[src/rtl/spi_pkg.sv]
// spi_pkg: shared SPI word width, idle word and slave FSM state encoding
package spi_pkg;
  localparam int SPI_WIDTH = 8;
  localparam logic [SPI_WIDTH-1:0] SPI_IDLE_WORD = 8'hFF;
  typedef enum logic [1:0] {IDLE, LOAD, SHIFT} state_t;
endpackage

[src/rtl/spi_sl_if.sv]
// spi_sl_if: SPI pins plus local tx/rx handshake of the SPI slave
// slave modport: cs/sck/mosi/tx_data/tx_wr in; miso/tx_ready/rx_*/tx_underrun/busy out
interface spi_sl_if import spi_pkg::*; #(parameter int WIDTH = SPI_WIDTH) ();
  logic cs, sck, mosi, miso;
  logic [WIDTH-1:0] tx_data, rx_data;
  logic tx_wr, tx_ready, rx_valid, rx_abort, tx_underrun, busy;
  modport slave (input cs, sck, mosi, tx_data, tx_wr,
                 output miso, tx_ready, rx_data, rx_valid, rx_abort, tx_underrun, busy);
  modport master (output cs, sck, mosi, tx_data, tx_wr,
                  input miso, tx_ready, rx_data, rx_valid, rx_abort, tx_underrun, busy);
endinterface

[src/rtl/spi_sync_edge.sv]
// spi_sync_edge: SYNC_STAGES-deep synchroniser with rise/fall detect on the last two samples
// ports: clk, rst_n (sync, active low), i_d async in, o_q synced out, o_rise/o_fall one-cycle edges
module spi_sync_edge #(
  parameter int   SYNC_STAGES = 2,
  parameter logic RST_VAL     = 1'b0
) (
  input  logic clk,
  input  logic rst_n,
  input  logic i_d,
  output logic o_q,
  output logic o_rise,
  output logic o_fall
);
  logic [SYNC_STAGES-1:0] r_sync;
  logic r_prev;
  always_ff @(posedge clk) begin
    if (!rst_n) begin
      r_sync <= {SYNC_STAGES{RST_VAL}};
      r_prev <= RST_VAL;
    end else begin
      r_sync <= {r_sync[SYNC_STAGES-2:0], i_d};
      r_prev <= r_sync[SYNC_STAGES-1];
    end
  end
  assign o_q    = r_sync[SYNC_STAGES-1];
  assign o_rise = o_q & ~r_prev;
  assign o_fall = ~o_q & r_prev;
endmodule

[src/rtl/spi_sl.sv]
// spi_sl: SPI mode-0 MSB-first slave with 1-deep tx holding register and rx pulse outputs
// ports: clk, rst_n (sync, active low), bus (spi_sl_if.slave: SPI pins + tx/rx handshake)
module spi_sl import spi_pkg::*; #(
  parameter int               WIDTH       = SPI_WIDTH,
  parameter int               SYNC_STAGES = 2,
  parameter logic [WIDTH-1:0] IDLE_WORD   = SPI_IDLE_WORD
) (
  input logic   clk,
  input logic   rst_n,
  spi_sl_if.slave bus
);
  localparam int CW = $clog2(WIDTH);
  localparam int FW = $clog2(SYNC_STAGES + 2);
  state_t r_state, w_next;
  logic [WIDTH-1:0] r_hold, r_tx_shift, r_rx_shift, r_rx_data, w_load, w_rx_word;
  logic [CW-1:0] r_bit_cnt;
  logic [FW-1:0] r_flush;
  logic r_full, r_word_done, r_miso, r_rx_valid, r_rx_abort, r_tx_underrun;
  logic w_cs_q, w_cs_rise, w_cs_fall, w_sck_q, w_sck_rise, w_sck_fall, w_mosi;
  logic w_unused_cs_q, w_unused_sck_q, w_unused_mosi_rise, w_unused_mosi_fall;
  logic w_start, w_boundary, w_consume, w_wr, w_last;
  spi_sync_edge #(.SYNC_STAGES(SYNC_STAGES), .RST_VAL(1'b1)) u_cs (
    .clk(clk), .rst_n(rst_n), .i_d(bus.cs), .o_q(w_cs_q), .o_rise(w_cs_rise), .o_fall(w_cs_fall));
  spi_sync_edge #(.SYNC_STAGES(SYNC_STAGES), .RST_VAL(1'b0)) u_sck (
    .clk(clk), .rst_n(rst_n), .i_d(bus.sck), .o_q(w_sck_q), .o_rise(w_sck_rise), .o_fall(w_sck_fall));
  spi_sync_edge #(.SYNC_STAGES(SYNC_STAGES), .RST_VAL(1'b0)) u_mosi (
    .clk(clk), .rst_n(rst_n), .i_d(bus.mosi), .o_q(w_mosi), .o_rise(w_unused_mosi_rise), .o_fall(w_unused_mosi_fall));
  assign w_unused_cs_q  = w_cs_q;
  assign w_unused_sck_q = w_sck_q;
  // A reset in mid-transfer leaves cs low at the pins; the synchroniser then shows a
  // cs fall once it flushes, so cs_fall is ignored until that flush window has passed.
  assign w_start    = w_cs_fall && r_flush == '0;
  assign w_last     = r_bit_cnt == CW'(WIDTH - 1);
  assign w_boundary = r_state == SHIFT && !w_cs_rise && w_sck_fall && r_bit_cnt == '0 && r_word_done;
  assign w_consume  = r_state == LOAD || w_boundary;
  assign w_wr       = bus.tx_wr && !r_full;
  assign w_load     = r_full ? r_hold : IDLE_WORD;
  assign w_rx_word  = {r_rx_shift[WIDTH-2:0], w_mosi};
  always_ff @(posedge clk) r_state <= !rst_n ? IDLE : w_next;
  always_comb begin
    w_next = r_state;
    w_next = r_state == IDLE ? (w_start ? LOAD : IDLE) :
             r_state == LOAD ? SHIFT : (w_cs_rise ? IDLE : SHIFT);
  end
  always_ff @(posedge clk) begin
    if (!rst_n) begin
      r_hold        <= '0;
      r_full        <= 1'b0;
      r_tx_shift    <= '0;
      r_rx_shift    <= '0;
      r_rx_data     <= '0;
      r_bit_cnt     <= '0;
      r_word_done   <= 1'b0;
      r_miso        <= 1'b0;
      r_rx_valid    <= 1'b0;
      r_rx_abort    <= 1'b0;
      r_tx_underrun <= 1'b0;
      r_flush       <= FW'(SYNC_STAGES + 1);
    end else begin
      r_rx_valid    <= 1'b0;
      r_rx_abort    <= 1'b0;
      r_tx_underrun <= w_consume && !r_full;
      // a consume on an empty register still lets a same-cycle write land
      r_full        <= w_wr || (r_full && !w_consume);
      if (w_wr) r_hold <= bus.tx_data;
      if (r_flush != '0) r_flush <= r_flush - 1'b1;
      if (w_consume) begin
        r_tx_shift  <= w_load;
        r_miso      <= w_load[WIDTH-1];
        r_bit_cnt   <= '0;
        r_word_done <= 1'b0;
      end else if (r_state == SHIFT) begin
        if (w_cs_rise) begin
          r_rx_abort <= r_bit_cnt != '0;
          r_miso     <= 1'b0;
          r_bit_cnt  <= '0;
        end else if (w_sck_rise) begin
          r_rx_shift  <= w_rx_word;
          r_bit_cnt   <= w_last ? '0 : r_bit_cnt + 1'b1;
          r_word_done <= r_word_done | w_last;
          if (w_last) begin
            r_rx_data  <= w_rx_word;
            r_rx_valid <= 1'b1;
          end
        end else if (w_sck_fall && r_bit_cnt != '0) begin
          r_tx_shift <= r_tx_shift << 1;
          r_miso     <= r_tx_shift[WIDTH-2];
        end
      end else begin
        r_miso <= 1'b0;
      end
    end
  end
  assign bus.miso        = r_miso;
  assign bus.tx_ready    = ~r_full;
  assign bus.rx_data     = r_rx_data;
  assign bus.rx_valid    = r_rx_valid;
  assign bus.rx_abort    = r_rx_abort;
  assign bus.tx_underrun = r_tx_underrun;
  assign bus.busy        = r_state == SHIFT;
endmodule
[src/flat_wrapper.sv]
// flat-port wrapper written by rule: the top's interface ports become plain ports
module spi_sl_flat import spi_pkg::*;
#(
  parameter int               WIDTH       = SPI_WIDTH,
  parameter int               SYNC_STAGES = 2,
  parameter logic [WIDTH-1:0] IDLE_WORD   = SPI_IDLE_WORD
)
  (clk, rst_n, bus_cs, bus_sck, bus_mosi, bus_tx_data, bus_tx_wr, bus_miso, bus_tx_ready, bus_rx_data, bus_rx_valid, bus_rx_abort, bus_tx_underrun, bus_busy);
  spi_sl_if #(.WIDTH(WIDTH)) bus_i ();
  input logic clk;
  input logic rst_n;
  input wire logic [$bits(bus_i.cs)-1:0] bus_cs;
  input wire logic [$bits(bus_i.sck)-1:0] bus_sck;
  input wire logic [$bits(bus_i.mosi)-1:0] bus_mosi;
  input wire logic [$bits(bus_i.tx_data)-1:0] bus_tx_data;
  input wire logic [$bits(bus_i.tx_wr)-1:0] bus_tx_wr;
  output wire logic [$bits(bus_i.miso)-1:0] bus_miso;
  output wire logic [$bits(bus_i.tx_ready)-1:0] bus_tx_ready;
  output wire logic [$bits(bus_i.rx_data)-1:0] bus_rx_data;
  output wire logic [$bits(bus_i.rx_valid)-1:0] bus_rx_valid;
  output wire logic [$bits(bus_i.rx_abort)-1:0] bus_rx_abort;
  output wire logic [$bits(bus_i.tx_underrun)-1:0] bus_tx_underrun;
  output wire logic [$bits(bus_i.busy)-1:0] bus_busy;
  assign bus_i.cs = bus_cs;
  assign bus_i.sck = bus_sck;
  assign bus_i.mosi = bus_mosi;
  assign bus_i.tx_data = bus_tx_data;
  assign bus_i.tx_wr = bus_tx_wr;
  assign bus_miso = bus_i.miso;
  assign bus_tx_ready = bus_i.tx_ready;
  assign bus_rx_data = bus_i.rx_data;
  assign bus_rx_valid = bus_i.rx_valid;
  assign bus_rx_abort = bus_i.rx_abort;
  assign bus_tx_underrun = bus_i.tx_underrun;
  assign bus_busy = bus_i.busy;
  spi_sl #(.WIDTH(WIDTH), .SYNC_STAGES(SYNC_STAGES), .IDLE_WORD(IDLE_WORD)) u_core (.clk(clk), .rst_n(rst_n), .bus(bus_i));
endmodule
[config.mk]
export PLATFORM = asap7
export DESIGN_NAME = spi_sl_flat
export DESIGN_NICKNAME = d
export VERILOG_FILES = /design/src/rtl/spi_pkg.sv /design/src/rtl/spi_sl_if.sv /design/src/rtl/spi_sync_edge.sv /design/src/rtl/spi_sl.sv /design/src/flat_wrapper.sv
export SDC_FILE = /design/constraint.sdc
export NUM_CORES = 1
export LEC_CHECK = 0
export BUFFER_PORTS_ARGS = -buffer_cell BUFx4_ASAP7_75t_R
export CAP_MARGIN = 20
export CORE_MARGIN = 2
export CORE_UTILIZATION = 55
export CORNER = TC
export CTS_BUF_LIST = BUFx2_ASAP7_75t_R BUFx4_ASAP7_75t_R BUFx8_ASAP7_75t_R
export DETAILED_ROUTE_END_ITERATION = 12
export GPL_ROUTABILITY_DRIVEN = 0
export PLACE_DENSITY_LB_ADDON = 0.25
export SLEW_MARGIN = 20
export SYNTH_ARGS = -nofsm -noshare
export SYNTH_HDL_FRONTEND = slang
export SYNTH_SLANG_ARGS = --single-unit
[constraint.sdc]
# times in ps, capacitances in fF
create_clock -name clk -period 690 [get_ports clk]
set_clock_uncertainty 5 [all_clocks]
set_input_delay 103.5 -clock clk [delete_from_list [all_inputs] [get_ports clk]]
set_output_delay 103.5 -clock clk [all_outputs]
set_load 5 [all_outputs]
; ---- Word-level counts from Yosys, hierarchy flattened
; Cells that the tools add are included.
[word_totals]
out_inout_bits = 14
ff_bits = 51
[op_classes]
n_bitwise = 15
n_mux = 19
eq_ne = 7
n_reduce_logical = 31
n_addsub = 2
[ops]
columns = op, count
row1 = $mux W7, 5
row2 = $not A1 Y1, 10
row3 = $logic_and A1 B1 Y1, 9
row4 = $mux W3, 3
row5 = $mux W8, 1
row6 = $reduce_and A4 Y1, 2
row7 = $reduce_bool A2 Y1, 4
row8 = $mux W1, 7
row9 = $mux W2, 3
row10 = $reduce_and A5 Y1, 1
row11 = $reduce_or A5 Y1, 1
row12 = $and A1 B1 Y1, 4
row13 = $logic_not A2 Y1, 2
row14 = $ne A4 B1 Y1 const B, 1
row15 = $ne A4 B2 Y1 const B, 1
row16 = $reduce_and A2 Y1, 2
row17 = $reduce_or A4 Y1, 1
row18 = $add A3 B1 Y3 const B, 1
row19 = $eq A3 B3 Y1 const B, 1
row20 = $logic_not A1 Y1, 3
row21 = $logic_not A3 Y1, 1
row22 = $reduce_and A3 Y1, 1
row23 = $reduce_bool A3 Y1, 1
row24 = $eq A2 B1 Y1 const B, 1
row25 = other kinds (7), 8

; ---- Longest topological paths before layout
; Gate-level depths: netlist of the first run.
[logic_depth]
word_depth = 11
depth_mapped = 7
depth_no_buf = 5

; ---- Modules after synthesis
; A second synthesis of the first run with hierarchy kept.
[unflattened]
hier_cells = 236
hier_area_um2 = 32.382
[by_module_without_submodules]
columns = module, instances, cells_each, area_each_um2
row1 = spi_sl, 1, 206, 27.760
row2 = spi_sync_edge (u_core.u_mosi ...), 2, 10, 1.560
row3 = spi_sync_edge (u_core.u_cs), 1, 10, 1.502

; ---- Least setup slack after synthesis of the first run
; OpenSTA, ideal clock, no wires.
[synth_timing]
kind = flip-flop to flip-flop
startpoint = reg u_core.r_state[1]
endpoint = reg u_core.r_rx_abort, in the netlist u_core.bus.rx_abort
arrival_time_ps = 233.8
synth_period_minus_slack_ps = 259.5
n_path_buf = 0
setup_slack_ps = 430.5
required_time_ps = 664.4
stages_incl_launch_ff = 6
cell_sequence = DFFHQNx1 INVx2 OA211x2 AOI22x1 AND2x4 AND5x2
[synth_between]
elab_chain_len = 7
word_cells_on_any_way = 9
classes_between = 2 x eq/ne / 1 x bitwise / 6 x reduce/logical
[synth_lines]
columns = element, line_no
row1 = from (decl), spi_sl.sv:14  ; state_t r_state, w_next;
row2 = from (signal assigned), spi_sl.sv:39  ; always_ff @(posedge clk) r_state <= !rst_n ? IDLE : w_next;
row3 = $eq A2 B2 Y1, "spi_sl.sv:34, spi_sl.sv:72"
row4 = $logic_and A1 B1 Y1 (4 in a row), spi_sl.sv:34  ; assign w_boundary = r_state == SHIFT && !w_cs_rise && w_sck_fall && r_bit_cnt == '0 && r_word_done;
row5 = $logic_or A1 B1 Y1, spi_sl.sv:35  ; assign w_consume = r_state == LOAD || w_boundary;
row6 = $reduce_or A4 Y1 (no source line) (*), --
row7 = to (signal assigned), spi_sl.sv:56  ; r_rx_abort <= 1'b0;
row8 = to (signal assigned), spi_sl.sv:61  ; r_rx_abort <= 1'b0;
row9 = to (signal assigned), spi_sl.sv:74  ; r_rx_abort <= r_bit_cnt != '0;
row10 = to (decl), spi_sl.sv:18  ; logic r_full, r_word_done, r_miso, r_rx_valid, r_rx_abort, r_tx_underrun;
; Mark *: on every way between the ends. The rest lies on a longest branch, timed or not.
; A chain may end at the register's enable or synchronous reset.

; ---- Worst setup path after layout of the first run
[layout_timing]
startpoint = reg u_core.r_state[1]
endpoint = out bus_busy
[layout_between]
elab_chain_len = 1
[layout_lines]
columns = element, line_no
row1 = $eq A2 B2 Y1, spi_sl.sv:100  ; assign bus.busy = r_state == SHIFT;
row2 = to (decl), flat_wrapper.sv:23  ; output wire logic [$bits(bus_i.busy)-1:0] bus_busy;
; Every way passes these cells.

==> results.json, run 1 <==
{
  "fmax_mhz": 3040,
  "grt_use_total": 0.0442,
  "whs_ps": 35.8,
  "pin_count": 28,
  "placement_rows": 27,
  "synth_area_leaders": "DFFHQNx1 49%, NAND2x1 15%, OA211x2 11%",
  "initial_core_util": 0.567,
  "io_buffers": 27,
  "drc": 0,
  "core_um2": 53.9,
  "num-fill-cells": 295,
  "ys_types": 27,
  "syn_inst": 225,
  "wl_m3_um": 215,
  "synth_top_area_cell": "DFFHQNx1",
  "syn_area_um2": 30.6,
  "tritoncts": "built",
  "startpoint_type": "flip-flop",
  "setup-tns-final_ps": 0,
  "grt_max_degree": 43,
  "drt_wl_total_um": 460,
  "worstHoldPathCells": 1,
  "clk_latency_ps": 57,
  "crit_path_end_kind": "primary output",
  "min_to": "u_core.u_cs.r_sync[1]",
  "crit_arrival_ps": 221,
  "power.leakage_nw": 32.6,
  "dieArea_um2": 131,
  "setup_violations": 0,
  "cts-root-buf": "BUFx2",
  "hpwl_um": 339,
  "cts-resized-gates": 0,
  "synth_area_per_cell_um2": 0.136,
  "gr-total-overflow": 0,
  "firstDrtPassIters": 4,
  "grt_pass1_vias": 1811,
  "htreeDepth": 2,
  "maxSlewViolCount": 0,
  "crit_type": "flip-flop to primary output",
  "post-cts-setup-buffer-count": 0,
  "cts_made_buffers": 5,
  "r2r-end": "u_core.bus.rx_data[0]",
  "cp.required_ps": 582,
  "cts-hold-fix-buffers": 0,
  "drt.antenna.violating_nets": 0,
  "viasPerCell": 6.12,
  "synth-seq-cells": 51,
  "grt_pass1_wl_um": 783,
  "post-route-period-util": 0.477,
  "drive_above_1_share": 0.348,
  "peakVddDrop_v": 0.00117,
  "ys_warn_count": 1,
  "r2r_slack_ps": 386,
  "synth_flop_cell": "DFFHQNx1",
  "drt-wirelength-per-cell_um": 1.51,
  "cp_max_fo": 6,
  "finalHoldViolations": 0,
  "startpoint": "u_core.r_state[1]",
  "period_needed_ps": 329,
  "m2Wirelength_um": 179,
  "r2r_cells": 5,
  "synth_seq_area_share": 0.487,
  "area_growth_pct": 13.4,
  "clk_pin_slew_worst_paths_ps": 43,
  "status": "finished, final reports clean",
  "layout.nets": 263,
  "regToRegStartpoint": "u_core.r_state[0]",
  "n_antenna_cell": 0,
  "die_w_um": 11.5,
  "async_reset_ff_frac": 0,
  "power.density_nw_per_um2": 4090,
  "synth_top_area_frac": 0.487,
  "dieHeight_um": 11.5,
  "rsz0062_at_grt": "no",
  "hold_path.class": "flip-flop to flip-flop",
  "tightest_slew_ps": 151,
  "cts_buffer_depth": 2,
  "synth_nets": 239,
  "vias": 1861,
  "max_cap_viol_count": 0,
  "wl_m4_um": 41,
  "top_layer": "M5",
  "dr.first_iter.drc_count": 54,
  "hold_start": "u_core.u_cs.r_sync[0]",
  "slew_headroom": 0.528,
  "cts.sinks": 51
}
## Yosys cell counts, types with 3 or more instances
cell,count
NOR2x1,3
BUFx3,3
NAND2x1,51
OAI21x1,5
OR2x2,3
AND3x1,3
OA211x2,29
INVx1,34
DFFHQNx1,51
AO32x1,6
INVx2,3
BUFx2,5
AND2x2,10
## worst max-delay path: stages (launching register included)
cell and delay (ps):
DFFHQNx1 84, INVx2 15, NAND2x1 16, INVx1 16, BUFx4 33
## cell families (layout without fill, tap and decap cells)
kind of cell,count (synthesis),count (layout),share of synthesized area
buf+inv,47,72,0.0844
simple gates,79,79,0.240
compound gates,48,48,0.189
flops,51,51,0.487
## cells in the final DEF (no fill, tap or decap), types with 2 or more instances in the layout
| master | n |
|---|---|
| NAND2x1 | 51 |
| DFFHQNx1 | 51 |
| INVx1 | 34 |
| OA211x2 | 29 |
| BUFx4 | 27 |
| AND2x2 | 10 |
| AO32x1 | 6 |
| OAI21x1 | 5 |
| BUFx2 | 5 |
| INVx2 | 4 |
| OR2x2 | 3 |
| NOR2x1 | 3 |
| AND3x1 | 3 |
| AO21x1 | 2 |
| AND4x1 | 2 |
| OA21x2 | 2 |
| OR3x1 | 2 |
## area by class of cell
cell class              instances  area [um2]  share of cell area
flip-flops and latches         51        14.9               0.429
well taps                      54        1.57              0.0455
repair buffers                 27        2.76              0.0795
multi-input cells             127        13.1               0.378
inverters                      37        1.66              0.0480
clock buffers                   6       0.539              0.0156
clock inverters                 2       0.131             0.00379
## per-stage QoR
stage	instance area [um2]	utilization	setup WS [ps]	instances	total power, mW
after floorplan	30.6	-	431	225	0.103
after global placement	34.0	0.630	393	296	0.105
after detailed placement	34.0	0.630	387	296	0.106
after CTS	34.6	0.642	358	304	0.142
after global routing	34.6	0.642	348	304	0.146
final	34.6	0.642	361	304	0.142
## metal layers
metal,vias to the layer above,GRT usage
M4,24,0.0206
M2,971,0.0920
M1,785,-
M7,-,0
M5,0,0.0221
M3,81,0.0822
M6,0,0
## flip-flops by register name, summed over array words and instances (netlist names)
register / cells
u_core.bus.tx_underrun: 1
u_core.bus.rx_abort: 1
u_core.u_sck.r_prev: 1
u_core.u_sck.r_sync: 2
u_core.r_tx_shift: 7
u_core.r_word_done: 1
u_core.r_bit_cnt: 3
u_core.u_cs.r_sync: 2
u_core.r_flush: 2
u_core.bus.rx_valid: 1
u_core.r_hold: 8
u_core.r_full: 1
u_core.r_rx_shift: 7
u_core.r_state: 2
u_core.bus.miso: 1
u_core.u_cs.r_prev: 1
u_core.bus.rx_data: 8
u_core.u_mosi.r_sync: 2
## power by group
group          switching [mW]  internal [mW]  total, mW
Combinational         0.00503        0.00523     0.0103
Clock                  0.0271         0.0133     0.0404
Sequential            0.00205         0.0891     0.0912
Total                  0.0341          0.108      0.142
## how the worst max path moves through the flow
stage	end	slack [ps]	depth (start not counted)
after floorplan	u_core.bus.rx_abort	431	5
after global placement	u_core.bus.rx_data[0]	393	5
after detailed placement	u_core.bus.rx_data[0]	387	5
after CTS	bus_busy	358	4
after global routing	bus_busy	348	4
final	bus_busy	361	4
(Power assumes the default switching activity.)
==> run 2, diff against run 1 <==
==> constraint.sdc (replaced) <==
# times in ps, capacitances in fF
create_clock -name clk -period 325 [get_ports clk]
set_clock_uncertainty 5 [all_clocks]
set_input_delay 48.75 -clock clk [delete_from_list [all_inputs] [get_ports clk]]
set_output_delay 48.75 -clock clk [all_outputs]
set_load 5 [all_outputs]
==> run 2 against run 1 <==
Design area increased by 0.63%. Combinational power increased by 120%. Power increased by 110%. Non-clock buffer count increased by 4. Routed wire length increased by 3.3%. Critical path type unchanged. Largest cell class unchanged. Largest power group unchanged.
==> results.json, run 2 (same netlist as run 1, synthesis figures left out) <==
{
  "cp.required_ps": 271,
  "vias": 1879,
  "top_layer": "M5",
  "p_sw_mw": 0.0743,
  "startpoint_type": "flip-flop",
  "cts_buffer_depth": 2,
  "startpoint": "u_core.r_state[1]",
  "dieArea_um2": 131,
  "final-instance-count-excl-fill": 308,
  "power.density_nw_per_um2": 8500,
  "rsz0062_at_grt": "no",
  "initial_core_util": 0.567,
  "whs_ps": 17.9,
  "hpwl_um": 350,
  "p_comb_frac": 0.077,
  "peakVddDrop_v": 0.00215,
  "drt-wirelength-per-cell_um": 1.54,
  "post-cts-setup-buffer-count": 0,
  "r2r_slack_ps": 53,
  "fmax_mhz": 3650,
  "m2Wirelength_um": 180,
  "cts_made_buffers": 5,
  "internal-power_mw": 0.222,
  "drt_wl_total_um": 475,
  "regToRegStartpoint": "u_core.r_state[0]",
  "cp_max_fo": 6,
  "grt_max_degree": 43,
  "setup_ws_ps": 50.8,
  "setup_violations": 0,
  "status": "finished, final reports clean",
  "io_buffers": 27,
  "gr-total-overflow": 0,
  "power.leakage_nw": 32.8,
  "grt_pass1_vias": 1845,
  "hold_path.class": "primary input to flip-flop",
  "clkPwrFrac": 0.271,
  "tritoncts": "built",
  "dp_slack_ps": 54.4,
  "place_inst": 297,
  "period_needed_ps": 274,
  "crit_path_end": "bus_busy",
  "switching_share": 0.250,
  "dr.first_iter.drc_count": 36,
  "layout_common_cells": "51 x NAND2x1, 51 x DFFHQNx1, 34 x INVx1",
  "slew_headroom": 0.537,
  "placement_rows": 27,
  "core_um2": 53.9,
  "finalHoldViolations": 0,
  "crit_type": "flip-flop to primary output",
  "r2r_cells": 6,
  "cts.sinks": 51,
  "r2r-end": "u_core.bus.rx_data[7]",
  "grt_pass1_wl_um": 813,
  "cts-hold-fix-buffers": 1,
  "clk_pin_slew_worst_paths_ps": 47,
  "num-fill-cells": 308,
  "maxSlewViolCount": 0,
  "hold_start": "bus_tx_data[2]",
  "tightest_slew_ps": 148,
  "area_growth_pct": 14.1,
  "firstDrtPassIters": 4,
  "stdcell_area_um2": 34.9,
  "setup-tns-final_ps": 0,
  "viasPerCell": 6.10,
  "cts-root-buf": "BUFx2",
  "finalCoreUtilization": 0.646,
  "place_area_um2": 34.1,
  "drt.antenna.violating_nets": 0,
  "seq_power_share": 0.653,
  "clk_latency_ps": 57,
  "wl_m3_um": 226,
  "post-route-period-util": 0.844,
  "crit_path_end_kind": "primary output",
  "drc": 0,
  "dieHeight_um": 11.5,
  "wl_m4_um": 44,
  "max_cap_viol_count": 0,
  "crit_arrival_ps": 221,
  "cts-resized-gates": 0,
  "pin_count": 28,
  "grt_use_total": 0.0454,
  "p_total_mw": 0.296,
  "die_w_um": 11.5,
  "layout.nets": 267,
  "drive_above_1_share": 0.358,
  "n_antenna_cell": 0,
  "htreeDepth": 2
}
[run 2: cell count changes in the layout (fill, tap and decap cells not counted)]
cell	before	now
BUFx2	5	9
BUFx3	0	1
BUFx8	1	0
INVx2	4	3
INVx3	1	2
[run 2: routing by layer]
metal | vias up | global-route usage
M6 | 0 | 0
M4 | 23 | 0.0224
M5 | 0 | 0.0184
M3 | 89 | 0.0895
M2 | 974 | 0.0916
M1 | 793 | -
M7 | - | 0
[run 2: final cells by class]
cell class	instances	area, um2	area share
clock inverters	2	0.146	0.00418
flip-flops and latches	51	14.9	0.427
inverters	37	1.66	0.0477
repair buffers	31	3.06	0.0878
well taps	54	1.57	0.0452
clock buffers	6	0.437	0.0125
multi-input cells	127	13.1	0.376
[run 2: power groups by stage]
| stage | combinational (mW) | sequential (mW) | clock, mW |
|---|---|---|---|
| 2_1_floorplan | 0.0156 | 0.202 | 0 |
| 3_3_place_gp | 0.0219 | 0.202 | 0 |
| 3_5_place_dp | 0.0221 | 0.202 | 0 |
| 4_1_cts | 0.0224 | 0.194 | 0.0814 |
| 5_1_grt | 0.0239 | 0.194 | 0.0865 |
| 6_report | 0.0227 | 0.193 | 0.0803 |
[run 2: worst max-delay path: stages, from the launching register on]
cell	delay (ps)
DFFHQNx1	84
INVx2	15
NAND2x1	15
INVx1	16
BUFx4	33
[run 2: worst min-delay path by stage]
stage / to / slack (ps) / cells past startpoint
2_1_floorplan: u_core.u_cs.r_sync[1] / 41 / 1
3_3_place_gp: u_core.u_cs.r_sync[1] / 42 / 1
3_5_place_dp: u_core.u_cs.r_sync[1] / 42 / 1
4_1_cts: u_core.u_sck.r_sync[0] / 2 / 2
5_1_grt: u_core.r_hold[2] / 12 / 2
6_report: u_core.r_hold[2] / 18 / 2
==> run 3, diff against run 2 <==
--- a/config.mk
+++ b/config.mk
@@ -5,6 +5,7 @@
 export SDC_FILE = /design/constraint.sdc
 export NUM_CORES = 1
 export LEC_CHECK = 0
+export ABC_AREA = 1
 export BUFFER_PORTS_ARGS = -buffer_cell BUFx4_ASAP7_75t_R
 export CAP_MARGIN = 20
 export CORE_MARGIN = 2
==> constraint.sdc (replaced) <==
# times in ps, capacitances in fF
create_clock -name clk -period 256 [get_ports clk]
set_clock_uncertainty 5 [all_clocks]
set_input_delay 38.4 -clock clk [delete_from_list [all_inputs] [get_ports clk]]
set_output_delay 38.4 -clock clk [all_outputs]
set_load 5 [all_outputs]
==> run 3 against run 2 <==
Combinational power rose by 61%. Non-clock buffer count rose by 17. Final cell count rose by 18%. Area after synthesis rose by 11%. Critical path type unchanged. Critical endpoint unchanged.
==> results.json, run 3 <==
{
  "status": "finished, final reports clean",
  "clk_pin_slew_worst_paths_ps": 43,
  "synth_top_area_cell": "DFFHQNx1",
  "cts_buffer_depth": 2,
  "slew_headroom": 0.559,
  "yosys-top-cells-count": "51 x DFFHQNx1, 42 x INVx1, 35 x NAND2x1, 27 x NOR2x1, 23 x AOI21x1",
  "power.leakage_nw": 38.0,
  "ys_types": 24,
  "period_needed_ps": 246,
  "cp_max_fo": 3,
  "synth_nets": 275,
  "place_inst": 349,
  "crit_path_end_kind": "primary output",
  "cts_made_buffers": 5,
  "hold_start": "bus_tx_data[2]",
  "synth-seq-cells": 51,
  "synth_top_area_frac": 0.438,
  "maxSlewViolCount": 0,
  "hold_path.class": "primary input to flip-flop",
  "fmax_mhz": 4070,
  "crit_arrival_ps": 202,
  "syn_inst": 261,
  "regToRegStartpoint": "u_core.r_bit_cnt[2]",
  "finalCoreUtilization": 0.681,
  "r2r_cells": 8,
  "post-route-period-util": 0.959,
  "placement_rows": 28,
  "whs_ps": 8.46,
  "synth_area_leaders": "DFFHQNx1 44%, NAND2x1 9.0%, AOI21x1 7.9%",
  "tightest_slew_ps": 141,
  "n_antenna_cell": 0,
  "htreeDepth": 2,
  "layout_common_cells": "51 x DFFHQNx1, 42 x INVx1, 35 x NAND2x1",
  "peakVddDrop_v": 0.00286,
  "firstDrtPassIters": 4,
  "io_buffers": 27,
  "dieHeight_um": 11.9,
  "cts.sinks": 51,
  "drt_wl_total_um": 524,
  "r2r_slack_ps": 12,
  "clk_latency_ps": 57,
  "drc": 0,
  "rsz0062_at_grt": "no",
  "async_reset_ff_frac": 0,
  "worstHoldPathCells": 2,
  "dr.first_iter.drc_count": 86,
  "cp.required_ps": 213,
  "num-fill-cells": 315,
  "grt_use_total": 0.0474,
  "grt_pass1_wl_um": 873,
  "grt_max_degree": 19,
  "gr-total-overflow": 0,
  "synth_area_per_cell_um2": 0.130,
  "final-instance-count-excl-fill": 362,
  "r2r-end": "u_core.r_tx_shift[4]",
  "core_um2": 58.8,
  "dp_slack_ps": 13.3,
  "grt_pass1_vias": 1941,
  "synth_seq_area_share": 0.438,
  "drive_above_1_share": 0.275,
  "ys_warn_count": 1,
  "syn_area_um2": 34.0,
  "synth_flop_cell": "DFFHQNx1",
  "pin_count": 28,
  "hpwl_um": 400,
  "setup_ws_ps": 10.5,
  "top_layer": "M5",
  "final_common_cell": "DFFHQNx1",
  "cts-root-buf": "BUFx2",
  "m2Wirelength_um": 221,
  "dieArea_um2": 141,
  "tritoncts": "built",
  "drt.antenna.violating_nets": 0,
  "viasPerCell": 5.84,
  "max_cap_viol_count": 0,
  "synth.most_common_cell": "DFFHQNx1",
  "finalHoldViolations": 0,
  "wl_m4_um": 41,
  "startpoint_type": "flip-flop",
  "power.density_nw_per_um2": 9650,
  "min_to": "u_core.r_hold[2]",
  "initial_core_util": 0.578,
  "area_growth_pct": 17.8,
  "die_w_um": 11.9,
  "setup_violations": 0,
  "layout.nets": 320,
  "wl_m3_um": 238,
  "drt-wirelength-per-cell_um": 1.45,
  "crit_type": "flip-flop to primary output",
  "vias": 2113
}
## run 3: cell count changes after synthesis, moves of 6 or more
cell,previous run,this run
AO32x1,6,0
NAND3x1,1,15
OA211x2,29,9
INVx1,34,42
AOI21x1,0,23
NOR2x1,3,27
NAND2x1,51,35
AO21x1,2,19
## run 3: worst max-delay path by stage
stage                                start                    end  slack [ps]
detailed placement       u_core.r_state[0]   u_core.r_rx_shift[4]          13
floorplan                u_core.r_state[1]  u_core.bus.rx_data[1]          -9
finish                   u_core.r_state[1]               bus_busy          10
global placement        u_core.u_cs.r_prev  u_core.bus.rx_data[7]          17
CTS                      u_core.r_state[0]               bus_busy           5
global route        u_core.u_sck.r_sync[1]   u_core.r_rx_shift[4]         0.3
## run 3: worst max-delay path: stages, from the launching register on
cell and delay [ps]:
DFFHQNx1 68, BUFx3 28, NOR2x1 21, BUFx4f 28
## run 3: cell type report
class | count | area [um2] | share of cell area
Clock buffer | 6 | 0.539 | 0.0135
Multi-Input combinational cell | 155 | 16.1 | 0.402
Clock inverter | 1 | 0.0583 | 0.00146
Inverter | 45 | 2.04 | 0.0510
Tap cell | 56 | 1.63 | 0.0408
Timing Repair Buffer | 48 | 4.78 | 0.119
Sequential cell | 51 | 14.9 | 0.371
## run 3: cells by family after synthesis
| logic type | count (synthesis) | synth area share |
|---|---|---|
| simple gates | 94 | 0.284 |
| compound gates | 61 | 0.190 |
| buf+inv | 55 | 0.0884 |
| flops | 51 | 0.438 |
## run 3: timing repair
item	CTS	global route
setup buffers	0	2
resized for setup	0	2
hold buffers	4	0
endpoints found under the setup margin	0	9
endpoints found under the hold margin	5	0
## run 3: through the flow
step	power (mW)	instance area, um2	TNS (ps)
2_1_floorplan	0.282	34.0	-78.2
4_1_cts	0.388	39.8	0
6_report	0.386	40.0	0
3_5_place_dp	0.291	38.9	0
5_1_grt	0.396	40.0	0
3_3_place_gp	0.291	38.9	0
## run 3: report_power, final
| part | switching [mW] | internal [mW] |
|---|---|---|
| clock | 0.0708 | 0.0342 |
| sequential | 0.00447 | 0.240 |
| combinational | 0.0187 | 0.0179 |
## run 3: metal layers
layer  vias up  global-route usage
M5           0              0.0169
M4          20              0.0217
M2        1102               0.113
M6           0                   0
M1         910                   -
M3          81              0.0818
M7           -                   0
